`src/rtl/fsmc_bus_master_if.sv`:
```
// ----------------------------------------------------------------------------
// fsmc_bus_master_if
// Groups the request/response handshake and the FSMC pad-side signals of the
// bus master.
//   master modport : the bus master itself (drives req_ready, rsp_*, bus pins)
//   slave  modport : the requester / pad environment (drives req_*, iD_in)
// Signals:
//   req_valid/req_ready/req_write/req_adr/req_wdata : request handshake
//   rsp_valid/rsp_rdata                             : response
//   oNE/oNOE/oNWE (active low), oA, oD_out, oD_oe   : bus outputs
//   iD_in                                           : data from the pads
// ----------------------------------------------------------------------------
interface fsmc_bus_master_if #(
    parameter int ADRW = 8,
    parameter int DATW = 16
);
    logic            req_valid;
    logic            req_ready;
    logic            req_write;
    logic [ADRW-1:0] req_adr;
    logic [DATW-1:0] req_wdata;
    logic            rsp_valid;
    logic [DATW-1:0] rsp_rdata;
    logic            oNE;
    logic            oNOE;
    logic            oNWE;
    logic [ADRW-1:0] oA;
    logic [DATW-1:0] oD_out;
    logic            oD_oe;
    logic [DATW-1:0] iD_in;

    modport master (
        input  req_valid, req_write, req_adr, req_wdata, iD_in,
        output req_ready, rsp_valid, rsp_rdata,
        output oNE, oNOE, oNWE, oA, oD_out, oD_oe
    );

    modport slave (
        output req_valid, req_write, req_adr, req_wdata, iD_in,
        input  req_ready, rsp_valid, rsp_rdata,
        input  oNE, oNOE, oNWE, oA, oD_out, oD_oe
    );
endinterface

```
`src/rtl/fsmc_bus_master.sv`:
```
// ----------------------------------------------------------------------------
// fsmc_bus_master
// Initiator side of an async SRAM-style FSMC bus. A single-word request on the
// clk-domain handshake becomes one read or write bus cycle made of
// SETUP(ADDSET) -> STROBE(DATAST) -> HOLD(HOLD) -> TURN(TURN) phases, each
// counted in clk cycles by one shared down-counter. All pad outputs come
// straight from flops so the strobes are glitch-free.
// Ports:
//   clk  : system clock
//   rst  : synchronous reset, active high
//   bus  : fsmc_bus_master_if.master (handshake, response and pad signals)
// ----------------------------------------------------------------------------
module fsmc_bus_master #(
    parameter int ADRW   = 8,
    parameter int DATW   = 16,
    parameter int ADDSET = 2,
    parameter int DATAST = 8,
    parameter int HOLD   = 2,
    parameter int TURN   = 2
) (
    input  logic              clk,
    input  logic              rst,
    fsmc_bus_master_if.master bus
);

    localparam int MAX_AB = (ADDSET > DATAST) ? ADDSET : DATAST;
    localparam int MAX_HT = (HOLD > TURN) ? HOLD : TURN;
    localparam int MAXP   = (MAX_AB > MAX_HT) ? MAX_AB : MAX_HT;
    localparam int CW     = $clog2(MAXP + 1);

    // Phase reload values are "length - 1": the counter reaching zero marks
    // the last cycle of a phase.
    localparam logic [CW-1:0] CNT_ZERO   = CW'(32'd0);
    localparam logic [CW-1:0] CNT_ONE    = CW'(32'd1);
    localparam logic [CW-1:0] CNT_ADDSET = CW'(ADDSET - 1);
    localparam logic [CW-1:0] CNT_DATAST = CW'(DATAST - 1);
    localparam logic [CW-1:0] CNT_HOLD   = CW'(HOLD - 1);
    localparam logic [CW-1:0] CNT_TURN   = CW'(TURN - 1);

    typedef enum logic [2:0] {
        ST_IDLE   = 3'd0,
        ST_SETUP  = 3'd1,
        ST_STROBE = 3'd2,
        ST_HOLD   = 3'd3,
        ST_TURN   = 3'd4
    } state_t;

    state_t          state_r;
    state_t          state_nxt_s;
    logic [CW-1:0]   cnt_r;
    logic [CW-1:0]   cnt_nxt_s;
    logic            accept_s;
    logic            wr_r;
    logic            wr_nxt_s;
    logic            req_ready_r;
    logic            rsp_valid_r;
    logic            rsp_valid_nxt_s;
    logic [DATW-1:0] rsp_rdata_r;
    logic [DATW-1:0] cap_r;
    logic            ne_r;
    logic            noe_r;
    logic            nwe_r;
    logic [ADRW-1:0] adr_r;
    logic [DATW-1:0] dout_r;
    logic            doe_r;
    logic            active_nxt_s;
    logic            last_strobe_s;

    // Next-state and phase counter logic of the bus-cycle sequencer.
    always_comb begin
        state_nxt_s = state_r;
        cnt_nxt_s   = cnt_r;
        accept_s    = 1'b0;
        case (state_r)
            ST_IDLE: begin
                if (bus.req_valid && req_ready_r) begin
                    accept_s    = 1'b1;
                    state_nxt_s = ST_SETUP;
                    cnt_nxt_s   = CNT_ADDSET;
                end else begin
                    state_nxt_s = ST_IDLE;
                end
            end
            ST_SETUP: begin
                if (cnt_r == CNT_ZERO) begin
                    state_nxt_s = ST_STROBE;
                    cnt_nxt_s   = CNT_DATAST;
                end else begin
                    cnt_nxt_s = cnt_r - CNT_ONE;
                end
            end
            ST_STROBE: begin
                if (cnt_r == CNT_ZERO) begin
                    state_nxt_s = ST_HOLD;
                    cnt_nxt_s   = CNT_HOLD;
                end else begin
                    cnt_nxt_s = cnt_r - CNT_ONE;
                end
            end
            ST_HOLD: begin
                if (cnt_r == CNT_ZERO) begin
                    state_nxt_s = ST_TURN;
                    cnt_nxt_s   = CNT_TURN;
                end else begin
                    cnt_nxt_s = cnt_r - CNT_ONE;
                end
            end
            ST_TURN: begin
                if (cnt_r == CNT_ZERO) begin
                    state_nxt_s = ST_IDLE;
                    cnt_nxt_s   = CNT_ZERO;
                end else begin
                    cnt_nxt_s = cnt_r - CNT_ONE;
                end
            end
            default: begin
                state_nxt_s = ST_IDLE;
                cnt_nxt_s   = CNT_ZERO;
            end
        endcase
    end

    // Decode of the next bus-output levels; they are registered below so the
    // pads see the phase the FSM is entering on the same edge.
    always_comb begin
        wr_nxt_s        = accept_s ? bus.req_write : wr_r;
        active_nxt_s    = (state_nxt_s == ST_SETUP) || (state_nxt_s == ST_STROBE) ||
                          (state_nxt_s == ST_HOLD);
        rsp_valid_nxt_s = (state_r == ST_TURN) && (cnt_r == CNT_ZERO);
        last_strobe_s   = (state_r == ST_STROBE) && (cnt_r == CNT_ZERO);
    end

    // State, counter, latched request and registered bus outputs.
    always_ff @(posedge clk) begin
        if (rst) begin
            state_r     <= ST_IDLE;
            cnt_r       <= CNT_ZERO;
            wr_r        <= 1'b0;
            req_ready_r <= 1'b0;
            rsp_valid_r <= 1'b0;
            rsp_rdata_r <= {DATW{1'b0}};
            cap_r       <= {DATW{1'b0}};
            ne_r        <= 1'b1;
            noe_r       <= 1'b1;
            nwe_r       <= 1'b1;
            adr_r       <= {ADRW{1'b0}};
            dout_r      <= {DATW{1'b0}};
            doe_r       <= 1'b0;
        end else begin
            state_r     <= state_nxt_s;
            cnt_r       <= cnt_nxt_s;
            wr_r        <= wr_nxt_s;
            req_ready_r <= (state_nxt_s == ST_IDLE);
            rsp_valid_r <= rsp_valid_nxt_s;
            if (accept_s) begin
                adr_r <= bus.req_adr;
                if (bus.req_write) begin
                    dout_r <= bus.req_wdata;
                end else begin
                    dout_r <= dout_r;
                end
            end else begin
                adr_r  <= adr_r;
                dout_r <= dout_r;
            end
            // Pad data is sampled on the edge that closes the last NOE-low cycle.
            if (last_strobe_s && !wr_r) begin
                cap_r <= bus.iD_in;
            end else begin
                cap_r <= cap_r;
            end
            if (rsp_valid_nxt_s && !wr_r) begin
                rsp_rdata_r <= cap_r;
            end else begin
                rsp_rdata_r <= rsp_rdata_r;
            end
            ne_r  <= ~active_nxt_s;
            noe_r <= ~((state_nxt_s == ST_STROBE) && !wr_nxt_s);
            nwe_r <= ~((state_nxt_s == ST_STROBE) && wr_nxt_s);
            doe_r <= active_nxt_s && wr_nxt_s;
        end
    end

    assign bus.req_ready = req_ready_r;
    assign bus.rsp_valid = rsp_valid_r;
    assign bus.rsp_rdata = rsp_rdata_r;
    assign bus.oNE       = ne_r;
    assign bus.oNOE      = noe_r;
    assign bus.oNWE      = nwe_r;
    assign bus.oA        = adr_r;
    assign bus.oD_out    = dout_r;
    assign bus.oD_oe     = doe_r;

endmodule

```
`src/flat_wrapper.sv`:
```
// flat-port wrapper written by rule: the top's interface ports become plain ports
module fsmc_bus_master_flat 
#(
    parameter int ADRW   = 8,
    parameter int DATW   = 16,
    parameter int ADDSET = 2,
    parameter int DATAST = 8,
    parameter int HOLD   = 2,
    parameter int TURN   = 2
)
  (clk, rst, bus_req_valid, bus_req_write, bus_req_adr, bus_req_wdata, bus_iD_in, bus_req_ready, bus_rsp_valid, bus_rsp_rdata, bus_oNE, bus_oNOE, bus_oNWE, bus_oA, bus_oD_out, bus_oD_oe);
  fsmc_bus_master_if #(.ADRW(ADRW), .DATW(DATW)) bus_i ();
  input  logic clk;
  input  logic rst;
  input wire logic [$bits(bus_i.req_valid)-1:0] bus_req_valid;
  input wire logic [$bits(bus_i.req_write)-1:0] bus_req_write;
  input wire logic [$bits(bus_i.req_adr)-1:0] bus_req_adr;
  input wire logic [$bits(bus_i.req_wdata)-1:0] bus_req_wdata;
  input wire logic [$bits(bus_i.iD_in)-1:0] bus_iD_in;
  output wire logic [$bits(bus_i.req_ready)-1:0] bus_req_ready;
  output wire logic [$bits(bus_i.rsp_valid)-1:0] bus_rsp_valid;
  output wire logic [$bits(bus_i.rsp_rdata)-1:0] bus_rsp_rdata;
  output wire logic [$bits(bus_i.oNE)-1:0] bus_oNE;
  output wire logic [$bits(bus_i.oNOE)-1:0] bus_oNOE;
  output wire logic [$bits(bus_i.oNWE)-1:0] bus_oNWE;
  output wire logic [$bits(bus_i.oA)-1:0] bus_oA;
  output wire logic [$bits(bus_i.oD_out)-1:0] bus_oD_out;
  output wire logic [$bits(bus_i.oD_oe)-1:0] bus_oD_oe;
  assign bus_i.req_valid = bus_req_valid;
  assign bus_i.req_write = bus_req_write;
  assign bus_i.req_adr = bus_req_adr;
  assign bus_i.req_wdata = bus_req_wdata;
  assign bus_i.iD_in = bus_iD_in;
  assign bus_req_ready = bus_i.req_ready;
  assign bus_rsp_valid = bus_i.rsp_valid;
  assign bus_rsp_rdata = bus_i.rsp_rdata;
  assign bus_oNE = bus_i.oNE;
  assign bus_oNOE = bus_i.oNOE;
  assign bus_oNWE = bus_i.oNWE;
  assign bus_oA = bus_i.oA;
  assign bus_oD_out = bus_i.oD_out;
  assign bus_oD_oe = bus_i.oD_oe;
  fsmc_bus_master #(.ADRW(ADRW), .DATW(DATW), .ADDSET(ADDSET), .DATAST(DATAST), .HOLD(HOLD), .TURN(TURN)) u_core (.clk(clk), .rst(rst), .bus(bus_i));
endmodule
```
`config.mk`:
```
export PLATFORM = asap7
export DESIGN_NAME = fsmc_bus_master_flat
export DESIGN_NICKNAME = d
export VERILOG_FILES = /design/src/rtl/fsmc_bus_master_if.sv /design/src/rtl/fsmc_bus_master.sv /design/src/flat_wrapper.sv
export SDC_FILE = /design/constraint.sdc
export NUM_CORES = 1
export LEC_CHECK = 0
export BUFFER_PORTS_ARGS = -buffer_cell BUFx2_ASAP7_75t_R
export CAP_MARGIN = 20
export CELL_PAD_IN_SITES_DETAIL_PLACEMENT = 1
export CELL_PAD_IN_SITES_GLOBAL_PLACEMENT = 2
export CORE_MARGIN = 2
export CORE_UTILIZATION = 36
export CORNER = BC
export DETAILED_ROUTE_END_ITERATION = 6
export PLACE_DENSITY = 0.83
export SYNTH_ARGS = -nofsm -noshare
export SYNTH_HDL_FRONTEND = slang
export SYNTH_SLANG_ARGS = --single-unit
export TNS_END_PERCENT = 5
```
`constraint.sdc`:
```
# times in ps, capacitances in fF
create_clock -name clk -period 400 [get_ports clk]
set_input_delay 20 -clock clk [delete_from_list [all_inputs] [get_ports clk]]
set_output_delay 20 -clock clk [all_outputs]
set_load 0.5 [all_outputs]
```
==> results of run 1 <==
## cell families after synthesis
group                     count (synthesis)
buffers and inverters                    92
AOI/OAI and AO/OA                        72
and+or+nand+nor                          97
xor gates and xnor gates                  1
DFF                                      70
## per-stage QoR
| stage | cell area (um^2) | power [mW] |
|---|---|---|
| after floorplan | 43.4 | 0.660 |
| after CTS | 55.2 | 0.942 |
| after global placement | 50.5 | 0.695 |
| after detailed placement | 50.5 | 0.698 |
| after global routing | 55.2 | 0.966 |
| final | 55.2 | 0.936 |
## cell type report
cell class | instances | share of cell area, %
repair buffers | 124 | 16.4
well taps | 80 | 4.22
clock buffers | 16 | 4.20
inverters | 71 | 5.65
multi-input cells | 170 | 32.5
flip-flops and latches | 70 | 37.0
## state kept, by name (all words and copies together) (netlist names)
signal	cells
u_core.cnt_r	4
u_core.wr_r	1
u_core.bus.oNOE	1
u_core.state_r	3
u_core.bus.oNWE	1
u_core.bus.rsp_rdata	16
u_core.bus.oD_out	16
u_core.bus.oD_oe	1
u_core.bus.oA	8
u_core.cap_r	16
u_core.bus.rsp_valid	1
u_core.bus.req_ready	1
u_core.bus.oNE	1
## worst max-delay path: stages, from the launching register on
cell and delay [ps]:
DFFHQNx1 62, NAND3x1 37, OR4x1 86, BUFx3 34
NAND2x1 6, OA211x2 25
## routing by layer
layer  vias up  track usage, %  share of wire (%)
M6           0               0                  0
M4          61            2.53                8.9
M3         156            9.95                 45
M1        1309               -                  -
M5           0            2.90                6.5
M2        1615            10.9                 39
M7           -               0                  0
## worst min-delay path by stage
stage,start,endpoint,slack (ps),cells past startpoint
2_1_floorplan,bus_req_wdata[0],u_core.bus.oD_out[0],31,1
3_3_place_gp,rst,u_core.state_r[2],40,2
3_5_place_dp,rst,u_core.state_r[2],40,2
4_1_cts,rst,u_core.state_r[2],0.9,3
5_1_grt,bus_req_wdata[8],u_core.bus.oD_out[8],0.9,3
6_report,rst,u_core.state_r[2],1,3
## power groups by stage
stage	Combinational, mW	Sequential [mW]	Clock (mW)
6_report	0.310	0.384	0.242
5_1_grt	0.326	0.387	0.253
4_1_cts	0.312	0.384	0.246
3_5_place_dp	0.303	0.395	0
3_3_place_gp	0.301	0.394	0
2_1_floorplan	0.279	0.381	0
## Yosys cell counts (all sizes together)
master	n
DFFHQN	70
AO21	3
OR4	3
OA221	1
AND3	5
INV	71
AND2	6
NAND2	22
AND5	2
OR2	38
AO211	1
AOI21	3
OR3	9
AND4	4
OAI21	2
XOR2	1
OA211	58
NAND3	3
NOR2	4
AOI211	1
OA21	3
OR5	1
BUF	21
## what timing repair did
| item | 4_1_cts | 5_1_grt |
|---|---|---|
| endpoints found under the hold margin | 38 | 0 |
| setup buffers | 0 | 0 |
| hold buffers | 33 | 0 |
==> flow_metrics.py, run 1 <==
metrics = {
    "clock_tree": {
        "cts_resized": 0,
        "clock_latency_ps": 46,
        "clock-root-buffer": "BUFx4",
        "numCtsBuffers": 9,
        "cts_tree": "done",
        "htreeDepth": 3,
        "cts_sinks": 70,
        "clk_path_buf_depth": 2,
        "clk_pin_slew_ps": 17,
    },
    "power_and_ir_drop": {
        "p_sw_mw": 0.269,
        "p_seq_share_pct": 41.0,
        "vdd_ir_drop_max_mv": 5.92,
        "leakagePower_nw": 36.2,
        "p_clk_share_pct": 25.9,
        "power_frac_comb_pct": 33.1,
        "p_per_area_nw_per_um2": 17000,
        "p_sw_share_pct": 28.8,
        "intPower_mw": 0.667,
    },
    "cells_and_area": {
        "diodes": 0,
        "post-route-util_pct": 46.9,
        "multi_input_area_um2": 18.0,
        "syn_to_final_growth_pct": 27.3,
        "layout.area.seq_um2": 20.4,
        "final_cell_mix": "BUFx2, INVx1, DFFHQNx1",
        "final_common_cell": "BUFx2",
        "nNetsFinal": 490,
        "fin_cells": 531,
        "drive_gt1_share_pct": 55.7,
        "n_fill_cell": 792,
    },
    "floorplan": {
        "fp.dieW_um": 15.0,
        "die-area_um2": 224,
        "die-height_um": 15.0,
        "coreArea_um2": 118,
        "initial_utilization_pct": 36.8,
        "io_pins": 90,
        "rows": 40,
    },
    "worst_hold_path": {
        "min_path_type": "in -> reg",
    },
    "drt": {
        "wl_per_cell_um": 1.84,
        "wl_m3_um": 445,
        "m4_length_um": 87,
        "wirelength_um": 979,
        "via_per_inst": 5.92,
        "drc": 0,
        "firstDrtPassIters": 2,
        "drt_iter0_markers": 37,
        "postRouteAntennaNets": 0,
        "vias": 3141,
        "wl_m2_um": 381,
    },
    "yosys": {
        "synth_compound_area_share_pct": 19.7,
        "netlist.area_leader.share_pct": 47.1,
        "yosysWarnings": 1,
        "netlist_area_um2": 43.4,
        "synth_seq_cells": 70,
        "synthTopCellsByArea": "DFFHQNx1, OA211x2, OR2x2",
        "synth_xor_area_share_pct": 0.370,
        "synth_cells": 332,
        "avgSynthCellArea_um2": 0.131,
        "synth.largest_area_cell": "DFFHQNx1",
        "synth-adder-area-share_pct": 0,
        "synth_nets": 376,
        "yosys.area_share.simple_pct": 21.3,
        "ys_seq_area_share_pct": 47.1,
        "synth_comb_area_leader": "simple AND/OR/NAND/NOR gates",
        "post_synth_num_cell_types": 27,
    },
    "timing": {
        "hold-worst-slack_ps": 1.46,
        "slew_viol_final": 0,
        "fin_setup_tns_ps": 0,
        "min_period_over_period_pct": 66.2,
        "setup_viol": 0,
        "rsz0062_at_grt": "no",
        "fin_crit_ps": 265,
        "relSlewSlack_pct": 35.6,
        "tightest_slew_ps": 206,
        "setup_slack_ps": 135,
        "fmax_mhz": 3780,
        "finalHoldViolations": 0,
        "skew_ps": 2.66,
    },
    "placement": {
        "dp_hpwl_um": 724,
        "port_buffers": 89,
        "place_congestion": 0.527,
        "dp_slack_ps": 136,
        "placed_cells": 482,
    },
    "global_route": {
        "grt_usage_pct": 5.33,
        "grt_max_degree": 48,
        "grt_pass1_wl_um": 1560,
        "gr-total-overflow": 0,
        "grt_pass1_vias": 3165,
    },
    "worst_setup_path": {
        "worstSetupEndpoint": "u_core.bus.oD_out[4]",
        "rr_startpoint": "u_core.state_r[2]",
        "critPathLaunch": "u_core.state_r[2]",
        "worstSetupPathType": "reg -> reg",
        "required_ps": 443,
        "reg2regPathDepth": 5,
        "path_max_fanout": 30,
        "end_kind": "flip-flop",
        "arrival_ps": 308,
        "ff2ff_setup_slack_ps": 135,
        "timing.rr.end": "u_core.bus.oD_out[4]",
        "cp-start-kind": "flip-flop",
    },
    "job": {
        "max_cap_violations": 0,
    },
    "outcome": {
        "status": "complete, no violations",
    },
}
Note: power is estimated with default switching activity, not from simulation.
==> inputs of run 2 (changes only) <==
--- a/config.mk
+++ b/config.mk
@@ -10,10 +10,10 @@
 export CELL_PAD_IN_SITES_DETAIL_PLACEMENT = 1
 export CELL_PAD_IN_SITES_GLOBAL_PLACEMENT = 2
 export CORE_MARGIN = 2
-export CORE_UTILIZATION = 36
+export CORE_UTILIZATION = 34
 export CORNER = BC
 export DETAILED_ROUTE_END_ITERATION = 6
-export PLACE_DENSITY = 0.83
+export PLACE_DENSITY = 0.79
 export SYNTH_ARGS = -nofsm -noshare
 export SYNTH_HDL_FRONTEND = slang
 export SYNTH_SLANG_ARGS = --single-unit
==> constraint.sdc (replaced) <==
# times in ps, capacitances in fF
create_clock -name clk -period 280 [get_ports clk]
set_input_delay 14 -clock clk [delete_from_list [all_inputs] [get_ports clk]]
set_output_delay 14 -clock clk [all_outputs]
set_load 0.5 [all_outputs]
==> flow_metrics.py, run 2 (synthesized netlist as in run 1, its figures left out) <==
metrics = {
    "worst_setup_path": {
        "critPathLaunch": "u_core.cnt_r[0]",
        "worstSetupPathType": "reg -> reg",
        "ff2ff_setup_slack_ps": 57,
        "rr_startpoint": "u_core.cnt_r[0]",
        "end_kind": "flip-flop",
        "timing.rr.end": "u_core.bus.rsp_rdata[9]",
        "reg2regPathDepth": 4,
        "arrival_ps": 268,
        "cp-start-kind": "flip-flop",
        "worstSetupEndpoint": "u_core.bus.rsp_rdata[9]",
        "required_ps": 326,
        "path_max_fanout": 14,
    },
    "global_route": {
        "gr-total-overflow": 0,
        "grt_pass1_vias": 3244,
        "grt_max_degree": 42,
        "grt_pass1_wl_um": 1630,
        "grt_usage_pct": 5.50,
    },
    "timing": {
        "fmax_mhz": 4490,
        "fin_setup_tns_ps": 0,
        "tightest_slew_ps": 91.0,
        "relSlewSlack_pct": 71.6,
        "min_period_over_period_pct": 79.5,
        "slew_viol_final": 0,
        "setup_viol": 0,
        "skew_ps": 2.60,
        "finalHoldViolations": 0,
        "rsz0062_at_grt": "no",
        "fin_crit_ps": 223,
    },
    "drt": {
        "via_per_inst": 5.78,
        "wirelength_um": 1020,
        "drt_iter0_markers": 49,
        "firstDrtPassIters": 4,
        "postRouteAntennaNets": 0,
        "wl_per_cell_um": 1.80,
        "drc": 0,
        "vias": 3287,
    },
    "clock_tree": {
        "clk_path_buf_depth": 2,
        "numCtsBuffers": 9,
        "cts_tree": "done",
        "postCtsSetupRepairBufs": 0,
        "clock-root-buffer": "BUFx4",
        "clock_latency_ps": 47,
        "clk_pin_slew_ps": 17,
        "htreeDepth": 3,
        "cts_sinks": 70,
    },
    "cells_and_area": {
        "fin_cells": 569,
        "diodes": 0,
        "syn_to_final_growth_pct": 33.7,
        "nNetsFinal": 526,
        "drive_gt1_share_pct": 58.9,
        "final_common_cell": "BUFx2",
        "final_cell_mix": "BUFx2, INVx1, DFFHQNx1",
    },
    "job": {
        "max_cap_violations": 0,
    },
    "floorplan": {
        "fp.dieW_um": 15.3,
        "io_pins": 90,
        "die-area_um2": 234,
        "die-height_um": 15.3,
        "rows": 41,
        "coreArea_um2": 124,
        "initial_utilization_pct": 34.9,
    },
    "worst_hold_path": {
        "min_path_type": "in -> reg",
    },
    "placement": {
        "place_congestion": 0.540,
        "dp_hpwl_um": 746,
        "placed_cells": 484,
        "port_buffers": 89,
    },
    "power_and_ir_drop": {
        "p_clk_share_pct": 26.0,
        "p_sw_mw": 0.395,
        "p_seq_share_pct": 40.6,
        "vdd_ir_drop_max_mv": 8.80,
        "p_per_area_nw_per_um2": 23200,
        "p_sw_share_pct": 29.3,
        "total_power_mw": 1.35,
        "intPower_mw": 0.953,
        "power_frac_comb_pct": 33.4,
        "leakagePower_nw": 37.8,
    },
    "outcome": {
        "status": "complete, no violations",
    },
}
[run 2: cell count changes in the layout (fill, tap and decap cells not counted), sizes merged]
cell and change:
BUF +34, INV +2
[run 2: how the worst min path moves through the flow]
stage	start	slack, ps	cells past startpoint	to
after detailed placement	rst	34	2	u_core.state_r[2]
after floorplan	bus_req_wdata[0]	25	1	u_core.bus.oD_out[0]
final	bus_req_adr[7]	3	3	u_core.bus.oA[7]
after global routing	bus_req_adr[3]	0.04	3	u_core.bus.oA[3]
after global placement	rst	34	2	u_core.state_r[2]
after CTS	bus_req_adr[7]	0.8	3	u_core.bus.oA[7]
[run 2: layout make-up]
type	instances	area, um^2
clock inverters	2	0.175
clock buffers	14	2.17
inverters	71	3.12
flip-flops and latches	70	20.4
fillers	860	66.4
well taps	82	2.39
repair buffers	160	11.8
multi-input cells	170	18.0
[run 2: repair_timing]
action,in CTS,in global routing
hold endpoints to repair,40,2
hold buffers,67,2
gates resized for setup,0,0
[run 2: worst max-delay path: stages, from the launching register on]
cell and delay [ps]:
DFFHQNx1 56, AND4x1 56, INVx2 15, OR4x1 54, OA211x2 36
[run 2: metal layers]
metal | share of wire [%] | track usage, % | wire length, um
M3 | 45 | 10.5 | 465
M4 | 8.6 | 2.55 | 88
M6 | 0 | 0 | 0
M2 | 39 | 11.2 | 398
M5 | 6.8 | 2.83 | 70
M7 | 0 | 0 | 0
[run 2: through the flow]
step | hold slack, ps | instance area, um^2 | setup WS, ps | util, %
after global placement | 33.8 | 50.6 | 58.9 | 40.7
after global routing | 0.0401 | 58.0 | 51.6 | 46.6
after detailed placement | 34.3 | 50.6 | 54.6 | 40.7
after floorplan | 25.1 | 43.4 | 86.1 | -
final | 3.18 | 58.0 | 57.5 | 46.6
after CTS | 0.754 | 57.8 | 59.3 | 46.5
[run 2: power groups by stage]
stage	Combinational, mW	Sequential [mW]	Clock, mW
6_report	0.450	0.547	0.350
5_1_grt	0.476	0.551	0.368
4_1_cts	0.453	0.548	0.357
3_5_place_dp	0.431	0.563	0
3_3_place_gp	0.427	0.563	0
2_1_floorplan	0.399	0.544	0
==> inputs of run 3 (changes only) <==
==> constraint.sdc (replaced) <==
# times in ps, capacitances in fF
create_clock -name clk -period 230 [get_ports clk]
set_input_delay 11.5 -clock clk [delete_from_list [all_inputs] [get_ports clk]]
set_output_delay 11.5 -clock clk [all_outputs]
set_load 0.5 [all_outputs]
==> flow_metrics.py, run 3 (synthesized netlist as in run 1, its figures left out) <==
metrics = {
    "outcome": {
        "status": "complete, no violations",
    },
    "global_route": {
        "grt_usage_pct": 5.68,
        "grt_pass1_vias": 3509,
        "grt_pass1_wl_um": 1690,
        "gr-total-overflow": 0,
        "grt_max_degree": 40,
    },
    "timing": {
        "tightest_slew_ps": 77.1,
        "min_period_over_period_pct": 87.1,
        "finalHoldViolations": 0,
        "relSlewSlack_pct": 75.9,
        "rsz0062_at_grt": "no",
        "fin_setup_tns_ps": 0,
        "fmax_mhz": 4990,
        "slew_viol_final": 0,
        "fin_crit_ps": 200,
        "skew_ps": 2.82,
        "setup_viol": 0,
    },
    "power_and_ir_drop": {
        "power_frac_comb_pct": 35.7,
        "p_seq_share_pct": 40.6,
        "total_power_mw": 1.63,
        "vdd_ir_drop_max_mv": 14.9,
        "p_per_area_nw_per_um2": 27800,
        "p_sw_share_pct": 30.5,
        "intPower_mw": 1.13,
        "leakagePower_nw": 38.5,
        "p_sw_mw": 0.496,
        "p_clk_share_pct": 23.6,
    },
    "drt": {
        "wl_per_cell_um": 1.85,
        "vias": 3418,
        "drt_iter0_markers": 64,
        "firstDrtPassIters": 3,
        "postRouteAntennaNets": 0,
        "drc": 0,
        "wirelength_um": 1070,
        "via_per_inst": 5.88,
    },
    "placement": {
        "port_buffers": 89,
        "place_congestion": 0.538,
        "dp_hpwl_um": 764,
    },
    "floorplan": {
        "die-area_um2": 234,
        "fp.dieW_um": 15.3,
        "coreArea_um2": 124,
        "initial_utilization_pct": 34.9,
        "die-height_um": 15.3,
        "io_pins": 90,
        "rows": 41,
    },
    "job": {
        "max_cap_violations": 0,
    },
    "clock_tree": {
        "htreeDepth": 3,
        "cts_sinks": 70,
        "clk_path_buf_depth": 2,
        "postCtsSetupRepairBufs": 0,
        "cts_tree": "done",
        "clk_pin_slew_ps": 18,
        "clock-root-buffer": "BUFx4",
        "numCtsBuffers": 9,
        "clock_latency_ps": 47,
    },
    "cells_and_area": {
        "final_cell_mix": "BUFx2, INVx1, DFFHQNx1",
        "multi_input_area_um2": 18.0,
        "final_common_cell": "BUFx2",
        "nNetsFinal": 538,
        "n_fill_cell": 888,
        "drive_gt1_share_pct": 59.9,
        "syn_to_final_growth_pct": 35.3,
        "diodes": 0,
        "layout.area.seq_um2": 20.4,
    },
    "worst_setup_path": {
        "required_ps": 270,
        "path_max_fanout": 32,
        "arrival_ps": 240,
        "cp-start-kind": "flip-flop",
        "worstSetupPathType": "reg -> reg",
        "reg2regPathDepth": 5,
        "end_kind": "flip-flop",
    },
    "worst_hold_path": {
        "min_path_type": "in -> reg",
        "hold_depth": 4,
    },
}
==> run 3: changes by cell type in the layout (fill, tap and decap cells not counted) <==
cell	before	now
BUFx4f	1	2
BUFx3	1	7
BUFx12	3	1
INVx3	1	2
BUFx2	158	164
==> run 3: layout make-up <==
type | instances | share of cell area (%)
clock buffer | 13 | 3.11
timing repair buffer | 172 | 21.7
inverter | 71 | 5.32
clock inverter | 3 | 0.422
tap | 82 | 4.08
multi-input combinational | 170 | 30.6
sequential | 70 | 34.8
==> run 3: path summary, 6_finish.rpt <==
check                                  startpoint                     to  slack (ps)
worst min-delay path                bus_req_valid        u_core.cnt_r[2]           4
worst max-delay path            u_core.state_r[1]  u_core.bus.oD_out[14]          30
worst min register to register    u_core.cnt_r[3]        u_core.cnt_r[3]          45
worst max register to register  u_core.state_r[1]  u_core.bus.oD_out[14]          30
==> run 3: critical path, stage by stage, from the launching register on <==
cell	delay (ps)
DFFHQNx1	65
NAND3x1	23
OR4x1	36
BUFx6f	24
NAND2x1	14
OA211x2	21
==> run 3: metrics by stage <==
step	instance area [um^2]	setup WS (ps)	hold WS [ps]	std cells	utilization [%]
6_report	58.7	29.6	3.81	581	47.2
5_1_grt	58.7	23.2	1.31	581	47.2
4_1_cts	58.7	32.0	1.41	581	47.2
3_5_place_dp	51.1	28.2	31.9	490	41.1
3_3_place_gp	51.1	31.7	32.0	490	41.1
2_1_floorplan	43.4	36.1	22.6	332	-
==> run 3: repair_timing <==
item                                   4_1_cts  5_1_grt
resized for setup                            0        0
setup endpoints to repair                    0        0
hold buffers                                75        0
endpoints found under the hold margin       49        0
==> run 3: layer usage <==
layer  GRT usage [%]  wire length, um
M4              2.53               89
M7                 0                0
M5              2.90               71
M2              11.0              403
M3              11.5              508
M6                 0                0
==> run 3: power by group through the flow <==
stage | clock network, mW | registers (mW) | logic, mW
after floorplan | 0 | 0.662 | 0.486
after global placement | 0 | 0.680 | 0.549
after detailed placement | 0 | 0.681 | 0.555
after CTS | 0.391 | 0.663 | 0.586
after global routing | 0.404 | 0.667 | 0.613
final | 0.385 | 0.662 | 0.582
